**config.mk**
```make
export PLATFORM = asap7
export DESIGN_NAME = elevator_motion_ctrl
export DESIGN_NICKNAME = d
export VERILOG_FILES = /design/src/rtl/elevator_motion_ctrl.sv
export SDC_FILE = /design/constraint.sdc
export NUM_CORES = 1
export LEC_CHECK = 0
export BUFFER_PORTS_ARGS = -buffer_cell BUFx2_ASAP7_75t_R
export CORE_ASPECT_RATIO = 0.5
export CORE_MARGIN = 1.5
export CORE_UTILIZATION = 40
export CORNER = WC
export DETAILED_ROUTE_END_ITERATION = 12
export RECOVER_POWER = 25
export SYNTH_ARGS = -nofsm -noshare
export SYNTH_HDL_FRONTEND = slang
export SYNTH_SLANG_ARGS = --single-unit
```
**constraint.sdc**
```tcl
# times in ps, capacitances in fF
create_clock -name clk -period 660 [get_ports clk]
set_input_delay 198 -clock clk [delete_from_list [all_inputs] [get_ports clk]]
set_output_delay 198 -clock clk [all_outputs]
set_load 2 [all_outputs]
```
**src/rtl/elevator_motion_ctrl.sv**
```systemverilog
// elevator_motion_ctrl
// Motion controller for a four-floor car. Outstanding calls are latched,
// served in SCAN order (keep going while calls lie ahead, then reverse),
// and each call opens the door for a fixed number of cycles.
//
// Optional feature: define EVACUATION_MODE_EN to enable the evacuation
// command. Once evac is seen the car drops every call, finishes any
// transit in progress, heads straight down to floor 0 without stopping,
// opens the door once there and then parks in DONE with stop asserted
// until reset. Without the macro, evac is ignored and stop is always 0.
//
// The outputs are either taken straight from registers or decoded from
// the registered state.
module elevator_motion_ctrl #(
  parameter int unsigned TRAVEL_CYCLES = 100000000,  // cycles per one-floor transit, 2..2^28-1
  parameter int unsigned DOOR_CYCLES   = 50000000    // cycles the door stays open, 2..2^28-1
) (
  input  logic       clk,
  input  logic       reset,
  input  logic [3:0] call_req,
  input  logic       evac,
  output logic       turn,
  output logic       direction,
  output logic       stop,
  output logic [1:0] floor,
  output logic       door_open,
  output logic [3:0] pending
);

  typedef enum logic [1:0] {
    IDLE = 2'd0,
    MOVE = 2'd1,
    DOOR = 2'd2,
    DONE = 2'd3
  } state_t;

  // Terminal counts. A counter that reaches these has completed the full
  // number of cycles in MOVE or DOOR.
  localparam logic [27:0] TRAVEL_LAST = 28'(TRAVEL_CYCLES - 1);
  localparam logic [27:0] DOOR_LAST   = 28'(DOOR_CYCLES - 1);

  state_t      state_q, state_d;
  logic [1:0]  floor_q, floor_d;
  logic        dir_q, dir_d;
  logic [3:0]  pending_q, pending_d;
  logic [27:0] cnt_q, cnt_d;
  logic [3:0]  door_mask;
  logic        evac_now;

  // True when any call is strictly above floor 'at'.
  function automatic logic calls_above(input logic [3:0] calls, input logic [1:0] at);
    logic any;
    any = 1'b0;
    for (int i = 0; i < 4; i++) begin
      if (i > int'(at)) any = any | calls[i];
    end
    return any;
  endfunction

  // True when any call is strictly below floor 'at'.
  function automatic logic calls_below(input logic [3:0] calls, input logic [1:0] at);
    logic any;
    any = 1'b0;
    for (int i = 0; i < 4; i++) begin
      if (i < int'(at)) any = any | calls[i];
    end
    return any;
  endfunction

  // True when a call lies beyond 'at' in the given travel direction. The
  // car only commits to a transit when this holds, so the floor can never
  // be pushed past 3 or below 0.
  function automatic logic calls_ahead(input logic [3:0] calls, input logic [1:0] at,
                                       input logic up);
    return up ? calls_above(calls, at) : calls_below(calls, at);
  endfunction

`ifdef EVACUATION_MODE_EN
  logic evac_q, evac_d;

  // The evacuation request acts in the cycle it is first seen, and the
  // latch keeps it active from the following cycle until reset.
  assign evac_d   = evac_q | evac;
  assign evac_now = evac_q | evac;

  // Evacuation latch, cleared only by reset.
  always_ff @(posedge clk) begin
    if (reset) begin
      evac_q <= 1'b0;
    end else begin
      evac_q <= evac_d;
    end
  end
`else
  logic unused_evac;

  // Without the evacuation feature the command input has no effect.
  assign evac_now    = 1'b0;
  assign unused_evac = evac;
`endif

  // State register plus the floor, direction, call and timer registers.
  always_ff @(posedge clk) begin
    // NOTE: state is written with non-blocking assignments so that every
    // register samples the values from before this edge.
    if (reset) begin
      state_q   <= IDLE;
      dir_q     <= 1'b1;
      pending_q <= 4'b0000;
      cnt_q     <= 28'd0;
      // NOTE: a reset that lands during a transit or while the door is
      // open abandons the motion but keeps the floor where the car really
      // is. From a resting state, and at power-up, floor restarts at 0.
      if (state_q == MOVE || state_q == DOOR) begin
        floor_q <= floor_q;
      end else begin
        floor_q <= 2'd0;
      end
    end else begin
      state_q   <= state_d;
      floor_q   <= floor_d;
      dir_q     <= dir_d;
      pending_q <= pending_d;
      cnt_q     <= cnt_d;
    end
  end

  // Next state: SCAN decisions in IDLE, transit timing and arrival
  // decisions in MOVE, door timing in DOOR.
  always_comb begin
    // NOTE: every signal gets a default first so that no path through the
    // block leaves one unassigned, which would infer a latch.
    state_d = state_q;
    floor_d = floor_q;
    dir_d   = dir_q;
    cnt_d   = 28'd0;

    case (state_q)
      IDLE: begin
        if (evac_now) begin
          // Evacuation: head down, or open at once if already at floor 0.
          dir_d = 1'b0;
          if (floor_q == 2'd0) begin
            state_d = DOOR;
          end else begin
            state_d = MOVE;
          end
        end else if (pending_q[floor_q]) begin
          state_d = DOOR;
        end else if (pending_q != 4'b0000) begin
          // SCAN: keep the last direction while calls lie ahead, else reverse.
          state_d = MOVE;
          dir_d   = calls_ahead(pending_q, floor_q, dir_q) ? dir_q : ~dir_q;
        end
      end

      MOVE: begin
        if (cnt_q == TRAVEL_LAST) begin
          // Arrival: the floor changes here and the transit timer restarts.
          // A call for a floor the car is already passing waits until the
          // car actually arrives there; the car never reverses mid-transit.
          floor_d = dir_q ? (floor_q + 2'd1) : (floor_q - 2'd1);
          if (evac_now) begin
            // Evacuation skips every intermediate door.
            dir_d = 1'b0;
            if (floor_d == 2'd0) begin
              state_d = DOOR;
            end
          end else if (pending_q[floor_d]) begin
            state_d = DOOR;
          end else if (!calls_ahead(pending_q, floor_d, dir_q)) begin
            state_d = IDLE;
          end
        end else begin
          cnt_d = cnt_q + 28'd1;
        end
      end

      DOOR: begin
        if (cnt_q == DOOR_LAST) begin
          if (evac_now && floor_q == 2'd0) begin
            state_d = DONE;
          end else begin
            state_d = IDLE;
          end
        end else begin
          cnt_d = cnt_q + 28'd1;
        end
      end

      DONE: begin
        state_d = DONE;
      end

      default: begin
        state_d = IDLE;
      end
    endcase
  end

  // Outstanding calls: latch new requests, drop the one being served.
  always_comb begin
    door_mask = 4'b0000;
    pending_d = pending_q;
    if (evac_now) begin
      pending_d = 4'b0000;
    end else begin
      // A press at the floor whose door is already open is already served.
      if (state_q == DOOR) begin
        door_mask[floor_q] = 1'b1;
      end
      pending_d = pending_q | (call_req & ~door_mask);
      // The call is consumed as the door opens; a press arriving in that
      // same cycle for that floor is dropped with it.
      if (state_d == DOOR && state_q != DOOR) begin
        pending_d[floor_d] = 1'b0;
      end
    end
  end

  // Output decode from the registered state.
  always_comb begin
    turn      = (state_q == MOVE);
    door_open = (state_q == DOOR);
`ifdef EVACUATION_MODE_EN
    stop      = (state_q == DONE);
`else
    stop      = 1'b0;
`endif
  end

  assign floor     = floor_q;
  assign direction = dir_q;
  assign pending   = pending_q;

endmodule
```
==> impl_metrics.csv, run 1 <==
group,metric,value,unit
run_status,status,"finished clean",
critical_path,critPathKind,"register to output port",
yosys,synth_top_area_cell,"DFFHQNx1",
route,post_drt_wl_per_cell,1.834,um
cells_and_area,n_antenna_cell,0,
critical_path,timing.critical_path.max_delay_family,"flip-flops",
clock_tree,tritoncts,"built",
critical_path,crit_path_cell_chain,"INVx1, BUFx2",
global_routing,pin_count_of_the_biggest_net_entering_global_routing,29,
timing,worst_setup_margin,70.68,ps
power_and_ir_drop,total_leakage_power,406.6,nW
run,maxCapViolCount,0,
timing,finalWorstPathRequiredPeriod,589.3,ps
route,drt_pre_antenna_iters,3,
yosys,synth_ff_type,"DFFHQNx1",
timing,report.final.slew_viol_count,0,
critical_path,timing.critical_path.fanout_max,14,
power_and_ir_drop,ir_worst_vdd,1.227,mV
clock_tree,postCtsResizedCells,0,
timing,setup_violations,0,
floorplan,design.portCount,17,
global_routing,grt_pass1_wl,921,um
clock_tree,post-cts-setup-buffer-count,0,
power_and_ir_drop,clock_power_share,29.6,%
placement,dp.cells,293,
power_and_ir_drop,p_sw,0.00003597,W
cells_and_area,flow.area_growth_from_synthesis,7.537,%
clock_tree,cts_root_buf,"BUFx4",
placement,portBuffers,14,
clock_tree,clock_path_buffers,2,
route,drc,0,
timing,fin_setup_tns,0,ps
critical_path,timing.critical_path.required,462,ps
floorplan,die_area,143.0,um^2
yosys,yosys_register_bits,37,
cells_and_area,drive_above_1_share,32.68,%
yosys,yosysSeqAreaShare,34.64,%
cells_and_area,layout.nets,263,
global_routing,globalRoute.totalOverflow,0,
yosys,synth.cell_area,31.14,um^2
route,detailroute.via_count,2125,
clock_tree,clock_slew_at_reported_path_ffs,36,ps
global_routing,grt_use_total,4.791,%
global_routing,grt_pass1_vias,2014,
power_and_ir_drop,power_frac_comb,22.8,%
cells_and_area,fin_cells,301,
timing,maximum_achievable_frequency,1697,MHz
yosys,netlist_instances,245,
route,viasPerCell,7.060,
critical_path,worstSetupStartpointType,"register",
timing,worst_pin_slew,187.3,ps
route,initialDrtViolationCount,41,
yosys,syn_avg_cell_area,0.1271,um^2
critical_path,endpoint_kind,"output port",
clock_tree,cts_hold_buf,0,
route,postRouteWirelength,552,um
yosys,ys.warnings.count,1,
clock_tree,tritoncts.num_buffers,5,
placement,finalWeightedCongestion,0.5558,
yosys,synth_top_area_share,34.64,%
power_and_ir_drop,power.sequential.fraction,47.6,%
yosys,number_of_distinct_library_cells_after_synthesis,29,
power_and_ir_drop,cellPowerDensity,3683,nW/um^2
critical_path,cp_bufs_invs,2,
floorplan,core_area,73.77,um^2
placement,post-dp-hpwl,416.7,um
yosys,postSynth.asyncResetShare,0,%
cells_and_area,final_standard_cell_utilization_of_the_core,45.40,%
floorplan,placementRows,22,
power_and_ir_drop,fin_total_pwr,0.0001234,W
timing,final.setup_skew,5.979,ps
timing,timing.final.hold_violations,0,
floorplan,initial_core_util,42.21,%
yosys,synth.area.top_cells,"DFFHQNx1 35%, AND3x1 5.6%, NAND2x1 5.1%",
placement,placement.setup.worst_slack,94.50,ps
critical_path,cp_slowest_cell,"DFFHQNx1",
clock_tree,clock_tree.htree_level_count,2,
route,ant_nets,0,
timing,setup_repair_after_global_routing_missed_its_margin,"false",
floorplan,chipWidth,15.48,um
worst_hold_path,worstHoldPathType,"register to register",
yosys,postSynthNetCount,252,
critical_path,arrival,391,ps
critical_path,critical_path.max_stage_delay,159,ps
timing,post-route-period-util,89.29,%
clock_tree,cts_sinks,37,
clock_tree,clock_latency,80,ps
timing,max_slew_headroom,41.48,%
power_and_ir_drop,netSwitchingFraction,29.16,%
power_and_ir_drop,internal_power,0.00008699,W
floorplan,dieHeight,9.239,um
[worst min-delay path, cell delays in order, from the launching register on]
cell      delay [ps]
DFFHQNx1          83
NAND2x1           17
AND3x1            25
[final timing paths]
kind              startpoint   endpoint  slack [ps]  depth (start not counted)
setup reg to reg   cnt_q[23]  cnt_q[14]          83                          6
setup / recovery    floor[0]   floor[0]          71                          2
hold reg to reg     cnt_q[3]   cnt_q[3]         100                          2
hold / removal      cnt_q[3]   cnt_q[3]         100                          2
[area by class of cell]
| class | instances | area [um^2] |
|---|---|---|
| multi-input combinational | 175 | 18.37 |
| clock buffer | 7 | 0.8311 |
| tap | 44 | 1.283 |
| timing repair buffer | 17 | 1.239 |
| fill | 407 | 40.28 |
| sequential | 37 | 10.79 |
| inverter | 19 | 0.8311 |
| clock inverter | 1 | 0.1021 |
| tie | 1 | 0.04374 |
[synth_stat cells, types with 2 or more instances]
master / count
AND3x1: 20
OA211x2: 4
AND2x2: 15
XOR2x2: 6
OR3x1: 16
DFFHQNx1: 37
INVx1: 19
AND5x1: 4
BUFx3: 6
OR2x2: 9
OAI21x1: 10
AND4x1: 3
NAND2x1: 18
NOR2x1: 9
OR5x1: 5
AOI21x1: 3
OA31x2: 5
AO21x1: 14
NAND3x1: 2
OA21x2: 14
OR4x1: 9
XNOR2x2: 5
BUFx2: 6
[power groups by stage]
stage	logic (W)	registers, W	clock network (W)
5_1_grt	0.0000299	0.0000589	0.0000386
6_report	0.0000282	0.0000587	0.0000365
3_5_place_dp	0.0000283	0.0000608	0
4_1_cts	0.0000284	0.0000587	0.0000372
2_1_floorplan	0.0000260	0.0000599	0
3_3_place_gp	0.0000282	0.0000608	0
[routing by layer]
layer	track usage (%)	wire, um	vias to the layer above
M7	0	0	-
M6	0	0	0
M5	1.362	13	0
M4	1.442	31	16
M3	9.145	257	85
M2	11.26	249	1145
M1	-	-	879
[logic make-up after synthesis]
group	synth area share, %
xor+xnor	5.665
buf+inv	6.227
compound gates	20.55
flops	34.64
simple gates	32.77
other cells	0.1404
[metrics by stage]
step | cell area [um^2] | hold slack [ps]
after floorplan | 31.14 | 94.61
after global placement | 32.56 | 97.05
after detailed placement | 32.56 | 99.70
after CTS | 33.49 | 100.5
after global routing | 33.49 | 104.7
final | 33.49 | 100.0
[registers in the layout, summed over array words and instances (netlist names)]
name and count:
cnt_q 28, pending 4, floor 2, state_q 2, direction 1
[layout by cell type (no fill, tap or decap), drive strengths merged]
cell and count:
OA21 14, OR5 5, AOI211 1, AOI21 3
NOR2 9, DFFHQN 37, NAND2 18, XOR2 6
AND3 20, NAND3 2, AO21 14, OR2 9
OR3 16, AOI221 1, OA31 5, AND5 4
AND4 3, OA22 1, TIELO 1, OA211 4
AND2 15, OAI22 1, INV 20, OAI21 10
BUF 24, XNOR2 5, OR4 9
(Power assumes the default switching activity.)
==> run 2, diff against run 1 <==
Settings changed: BUFFER_PORTS_ARGS -buffer_cell BUFx2_ASAP7_75t_R to not set, DONT_BUFFER_PORTS set to 1.
==> run 2 against run 1 <==
Net effect:
- sequential power about the same
- largest power group unchanged
- critical path depth rose by 4
- hold slack lost 0.78 ps
- via count grew 0.47%
- clock power is 1% higher
- register-to-register slack better by 16 ps
- sequential share of layout area rose by 0.85 points
- final area shrank 2.6%
- cell count down 4.0%
- global-route usage barely moved
- first-iteration DRC count increased by 4.9%
==> impl_metrics.csv, run 2 (same netlist as run 1, synthesis figures left out) <==
group,metric,value,unit
route,initialDrtViolationCount,43,
timing,final.setup_skew,4.871,ps
clock_tree,cts_root_buf,"BUFx4",
clock_tree,postCtsResizedCells,0,
floorplan,placementRows,22,
power_and_ir_drop,clock_power_share,30.2,%
route,ant_nets,0,
route,wl_m2,251,um
power_and_ir_drop,ir_worst_vdd,1.410,mV
critical_path,timing.critical_path.fanout_max,26,
cells_and_area,drive_above_1_share,29.39,%
timing,finalWorstPathRequiredPeriod,561.2,ps
route,post_drt_wl_per_cell,1.900,um
route,wl_m3,247,um
cells_and_area,fillerInstances,374,
clock_tree,clock_slew_at_reported_path_ffs,32,ps
floorplan,dieHeight,9.239,um
route,viasPerCell,7.388,
clock_tree,cts_sinks,37,
timing,timing.final.hold_violations,0,
route,drt_pre_antenna_iters,3,
cells_and_area,n_antenna_cell,0,
power_and_ir_drop,cellPowerDensity,3743,nW/um^2
worst_hold_path,worstHoldPathType,"register to register",
critical_path,worst_setup_path_startpoint,"cnt_q[0]",
global_routing,grt-busiest-layer,"M2",
critical_path,timing.critical_path.max_delay_family,"simple AND/OR/NAND/NOR gates",
power_and_ir_drop,netSwitchingFraction,28.34,%
worst_hold_path,hp-start,"cnt_q[3]",
power_and_ir_drop,p_sw,0.00003461,W
route,detailroute.via_count,2135,
cells_and_area,flow.area_growth_from_synthesis,4.775,%
clock_tree,clock_latency,81,ps
global_routing,grt_pass1_wl,892,um
placement,post-dp-hpwl,414.5,um
cells_and_area,largest_register_ffs,28,
critical_path,timing.critical_path.required,735,ps
run,maxCapViolCount,0,
cells_and_area,final_standard_cell_utilization_of_the_core,44.23,%
cells_and_area,layout.cells.most_common_list,"37 x DFFHQNx1, 20 x AND3x1, 19 x INVx1",
floorplan,design.portCount,17,
power_and_ir_drop,total_leakage_power,392.2,nW
cells_and_area,layout.nets,251,
critical_path,r2r-start,"cnt_q[0]",
power_and_ir_drop,fin_total_pwr,0.0001221,W
timing,max_slew_headroom,44.87,%
floorplan,core_area,73.77,um^2
clock_tree,tritoncts.num_buffers,5,
cells_and_area,largest-register,"cnt_q",
clock_tree,clock_path_buffers,2,
timing,setup_repair_after_global_routing_missed_its_margin,"false",
floorplan,chipWidth,15.48,um
floorplan,initial_core_util,42.21,%
floorplan,die_area,143.0,um^2
run_status,status,"finished clean",
global_routing,use_m3,8.888,%
timing,report.final.slew_viol_count,0,
timing,worst_pin_slew,176.4,ps
timing,post-route-period-util,85.03,%
global_routing,pin_count_of_the_biggest_net_entering_global_routing,27,
clock_tree,clock_tree.htree_level_count,2,
critical_path,crit_path_cell_chain,"OR4x1, OR3x1, OR5x1, AND2x2, OA21x2, OA211x2",
critical_path,endpoint_kind,"register",
route,postRouteWirelength,549,um
critical_path,critPathKind,"register to register",
route,m4WireLength,38,um
global_routing,use_m2,10.78,%
critical_path,cp_slowest_cell,"DFFHQNx1",
timing,maximum_achievable_frequency,1782,MHz
critical_path,worstSetupStartpointType,"register",
cells_and_area,mostFrequentLayoutCell,"DFFHQNx1",
critical_path,critical_path.max_stage_delay,106,ps
global_routing,grt.m4_usage,1.959,%
power_and_ir_drop,power.sequential.fraction,48.1,%
timing,worst_hold_slack,99.26,ps
global_routing,grt_use_total,4.767,%
placement,post_place_cell_area,31.68,um^2
placement,finalWeightedCongestion,0.5693,
critical_path,cp_bufs_invs,0,
cells_and_area,design_area,32.63,um^2
clock_tree,post-cts-setup-buffer-count,0,
clock_tree,tritoncts,"built",
global_routing,globalRoute.totalOverflow,0,
timing,setup_violations,0,
clock_tree,cts_hold_buf,0,
placement,portBuffers,0,
power_and_ir_drop,power_frac_comb,21.7,%
route,drc,0,
critical_path,arrival,636,ps
timing,fin_setup_tns,0,ps
power_and_ir_drop,internal_power,0.00008713,W
global_routing,grt_pass1_vias,1951,
[run 2: tightest hold or removal path, delay by kind of cell, from the launching register on]
| family | cells | cell delay, ps |
|---|---|---|
| flip-flops | 1 | 82 |
| AND/OR/NAND/NOR | 2 | 40 |
[run 2: final timing paths]
check | end | slack, ps | depth (start not counted)
max | cnt_q[14] | 99 | 6
min | cnt_q[3] | 99 | 2
max reg2reg | cnt_q[14] | 99 | 6
min reg2reg | cnt_q[3] | 99 | 2
[run 2: layout make-up]
class                           count  area [um^2]  area share (%)
Tap cell                           44        1.283           3.932
Clock buffer                        8       0.9477           2.904
Multi-Input combinational cell    175        18.37           56.30
Sequential cell                    37        10.79           33.07
Timing Repair Buffer                5       0.3645           1.117
Tie cell                            1      0.04374          0.1340
Inverter                           19       0.8311           2.547
[run 2: per-stage QoR]
step                      setup slack [ps]  std cells
after floorplan                      113.6        245
after global placement               101.5        281
after detailed placement             100.3        281
after CTS                            97.01        289
after global routing                 79.14        289
final                                98.78        289
[run 2: power groups by stage]
stage	logic [W]	clock network (W)	registers, W
after floorplan	0.0000260	0	0.0000599
after global placement	0.0000264	0	0.0000607
after detailed placement	0.0000265	0	0.0000608
after CTS	0.0000266	0.0000378	0.0000587
after global routing	0.0000277	0.0000393	0.0000588
final	0.0000265	0.0000369	0.0000587
[run 2: per-layer routing]
metal | vias up | share of wire, %
M1 | 855 | -
M3 | 88 | 45
M6 | 0 | 0
M7 | - | 0
M4 | 14 | 6.9
M5 | 0 | 2.2
M2 | 1178 | 46
==> run 3, diff against run 2 <==
Settings changed: BUFFER_PORTS_ARGS set to -buffer_cell BUFx2_ASAP7_75t_R, DONT_BUFFER_PORTS 1 to not set.
Clock period 660 ps to 460 ps, I/O delays scaled along.
==> run 3 against run 2 <==
Net effect:
- the run now ends with negative setup slack unresolved
- cell count increased by 25%
- utilization increased by 8.2 points
- clock skew decreased by 0.089 ps
- maximum frequency increased by 20%
- sequential share of layout area decreased by 5.1 points
==> impl_metrics.csv, run 3 (same netlist as run 1, synthesis figures left out) <==
group,metric,value,unit
run_status,status,"finished, violations left",
run_status,violations_in_the_final_reports,"negative setup slack",
cells_and_area,layout.nets,323,
power_and_ir_drop,power.sequential.fraction,46.3,%
cells_and_area,flow.area_growth_from_synthesis,24.16,%
global_routing,grt_pass1_wl,990,um
clock_tree,clock_path_buffers,2,
critical_path,worst-r2r-cell-count,7,
run,maxCapViolCount,0,
critical_path,cp_slowest_cell,"DFFHQNx1",
cells_and_area,fillerInstances,404,
placement,portBuffers,14,
timing,post-route-period-util,101.7,%
critical_path,r2r-start,"cnt_q[1]",
cells_and_area,mostFrequentLayoutCell,"BUFx2",
cells_and_area,largest-register,"cnt_q",
timing,report.final.slew_viol_count,0,
route,ant_nets,0,
placement,finalWeightedCongestion,0.5829,
floorplan,design.portCount,17,
critical_path,critPathKind,"register to register",
cells_and_area,layout.cells.most_common_list,"67 x BUFx2, 36 x DFFHQNx1, 20 x AND3x1",
power_and_ir_drop,internal_power,0.0001259,W
clock_tree,cts_root_buf,"BUFx4",
global_routing,grt_use_total,5.177,%
global_routing,use_m3,10.79,%
critical_path,r2r_slack,-8,ps
critical_path,timing.critical_path.max_delay_family,"simple AND/OR/NAND/NOR gates",
power_and_ir_drop,p_sw,0.00005386,W
cells_and_area,n_antenna_cell,0,
route,post_drt_wl_per_cell,1.693,um
power_and_ir_drop,cellPowerDensity,4663,nW/um^2
route,drc,0,
global_routing,grt_pass1_vias,2241,
critical_path,timing.critical_path.required,522,ps
power_and_ir_drop,clock_power_share,25.2,%
timing,worst_setup_margin,-7.666,ps
floorplan,die_area,143.0,um^2
clock_tree,cts_sinks,37,
critical_path,arrival,530,ps
timing,timing.final.hold_violations,0,
floorplan,placementRows,22,
route,detailroute.via_count,2430,
clock_tree,tritoncts.num_buffers,5,
route,viasPerCell,6.731,
clock_tree,clock_slew_at_reported_path_ffs,34,ps
critical_path,regToRegEndpoint,"cnt_q[25]",
floorplan,initial_core_util,42.21,%
clock_tree,clock_tree.htree_level_count,2,
timing,worst_hold_slack,83.59,ps
floorplan,chipWidth,15.48,um
global_routing,grt.m4_usage,1.333,%
timing,setup_repair_after_global_routing_missed_its_margin,"true",
power_and_ir_drop,fin_total_pwr,0.0001803,W
critical_path,worstSetupStartpointType,"register",
route,initialDrtViolationCount,30,
critical_path,endpoint_kind,"register",
critical_path,timing.critical_path.fanout_max,4,
cells_and_area,largest_register_ffs,28,
route,drt_pre_antenna_iters,2,
critical_path,timing.critical_path.depth,7,
cells_and_area,drive_above_1_share,46.69,%
critical_path,critical_path.max_stage_delay,88,ps
clock_tree,clock_latency,79,ps
placement,post-dp-hpwl,481.5,um
power_and_ir_drop,netSwitchingFraction,29.87,%
worst_hold_path,worstHoldPathType,"primary input to register",
global_routing,globalRoute.totalOverflow,0,
timing,setup_violations,19,
critical_path,critical_path.endpoint,"cnt_q[25]",
timing,maximum_achievable_frequency,2138,MHz
power_and_ir_drop,ir_worst_vdd,1.703,mV
timing,final.setup_skew,4.782,ps
power_and_ir_drop,total_leakage_power,532.9,nW
floorplan,core_area,73.77,um^2
timing,worst_pin_slew,104.5,ps
critical_path,cp_bufs_invs,1,
floorplan,dieHeight,9.239,um
global_routing,grt-busiest-layer,"M2",
power_and_ir_drop,power_frac_comb,28.4,%
timing,finalWorstPathRequiredPeriod,467.7,ps
timing,max_slew_headroom,67.36,%
clock_tree,tritoncts,"built",
global_routing,use_m2,11.23,%
global_routing,pin_count_of_the_biggest_net_entering_global_routing,12,
critical_path,crit_path_frequent_cell,"OR4x1",
critical_path,crit_path_cell_chain,"OR4x1, OR4x1, BUFx3, OR4x1, OR3x1, AOI21x1, AND2x4",
route,postRouteWirelength,611,um
critical_path,worst_setup_path_startpoint,"cnt_q[1]",
run 3: changes by cell type in the layout (fill, tap and decap cells not counted), moves of 2 or more:
cell	change
BUFx2	+62
INVx2	+2
BUFx6f	+3
INVx1	-2
AND2x2	-9
BUFx3	+8
AND2x4	+9
run 3: how the worst min path moves through the flow:
stage	slack [ps]	from	cells after the start	end
floorplan	95	cnt_q[3]	2	cnt_q[3]
global route	83	reset	2	state_q[1]
finish	84	reset	2	state_q[1]
CTS	83	reset	2	state_q[1]
global placement	101	cnt_q[9]	2	cnt_q[9]
detailed placement	103	cnt_q[9]	2	cnt_q[9]
run 3: timing repair:
action / CTS / global route
endpoints found under the setup margin: 27 / 33
gates cloned: 1 / 0
pin swaps: 12 / 7
endpoints found under the hold margin: 0 / 0
hold buffers: 0 / 0
setup buffers: 1 / 7
resized for setup: 7 / 8
run 3: routing by layer:
layer  wire length, um  share of wire, %
M2                 250                41
M3                 303                50
M4                  40               6.5
M5                  15               2.5
M6                   0                 0
M7                   1              0.16
run 3: cell type report:
class	count	area, um^2	share of cell area, %
multi-input cells	175	18.95	49.02
clock buffers	7	0.6998	1.810
repair buffers	77	5.949	15.38
tie cells	1	0.04374	0.1131
well taps	44	1.283	3.318
flip-flops and latches	37	10.80	27.94
inverters	19	0.8602	2.225
clock inverters	1	0.07290	0.1885
run 3: through the flow:
| step | utilization (%) | std cells | setup TNS [ps] | cell area [um^2] | worst slack, ps |
|---|---|---|---|---|---|
| 2_1_floorplan | - | 245 | -951.8 | 31.84 | -86.20 |
| 3_3_place_gp | 49.90 | 344 | -505.0 | 36.81 | -26.44 |
| 3_5_place_dp | 49.90 | 344 | -628.3 | 36.81 | -30.74 |
| 4_1_cts | 51.50 | 354 | -228.6 | 38.00 | -12.80 |
| 5_1_grt | 52.41 | 361 | -397.5 | 38.67 | -18.55 |
| 6_report | 52.41 | 361 | -38.63 | 38.67 | -7.666 |
run 3: power by group through the flow:
stage | Combinational, W | Sequential [W] | Clock (W)
detailed placement | 0.0000483 | 0.0000861 | 0
global route | 0.0000541 | 0.0000836 | 0.0000485
finish | 0.0000513 | 0.0000835 | 0.0000455
floorplan | 0.0000414 | 0.0000859 | 0
global placement | 0.0000482 | 0.0000860 | 0
CTS | 0.0000506 | 0.0000831 | 0.0000460
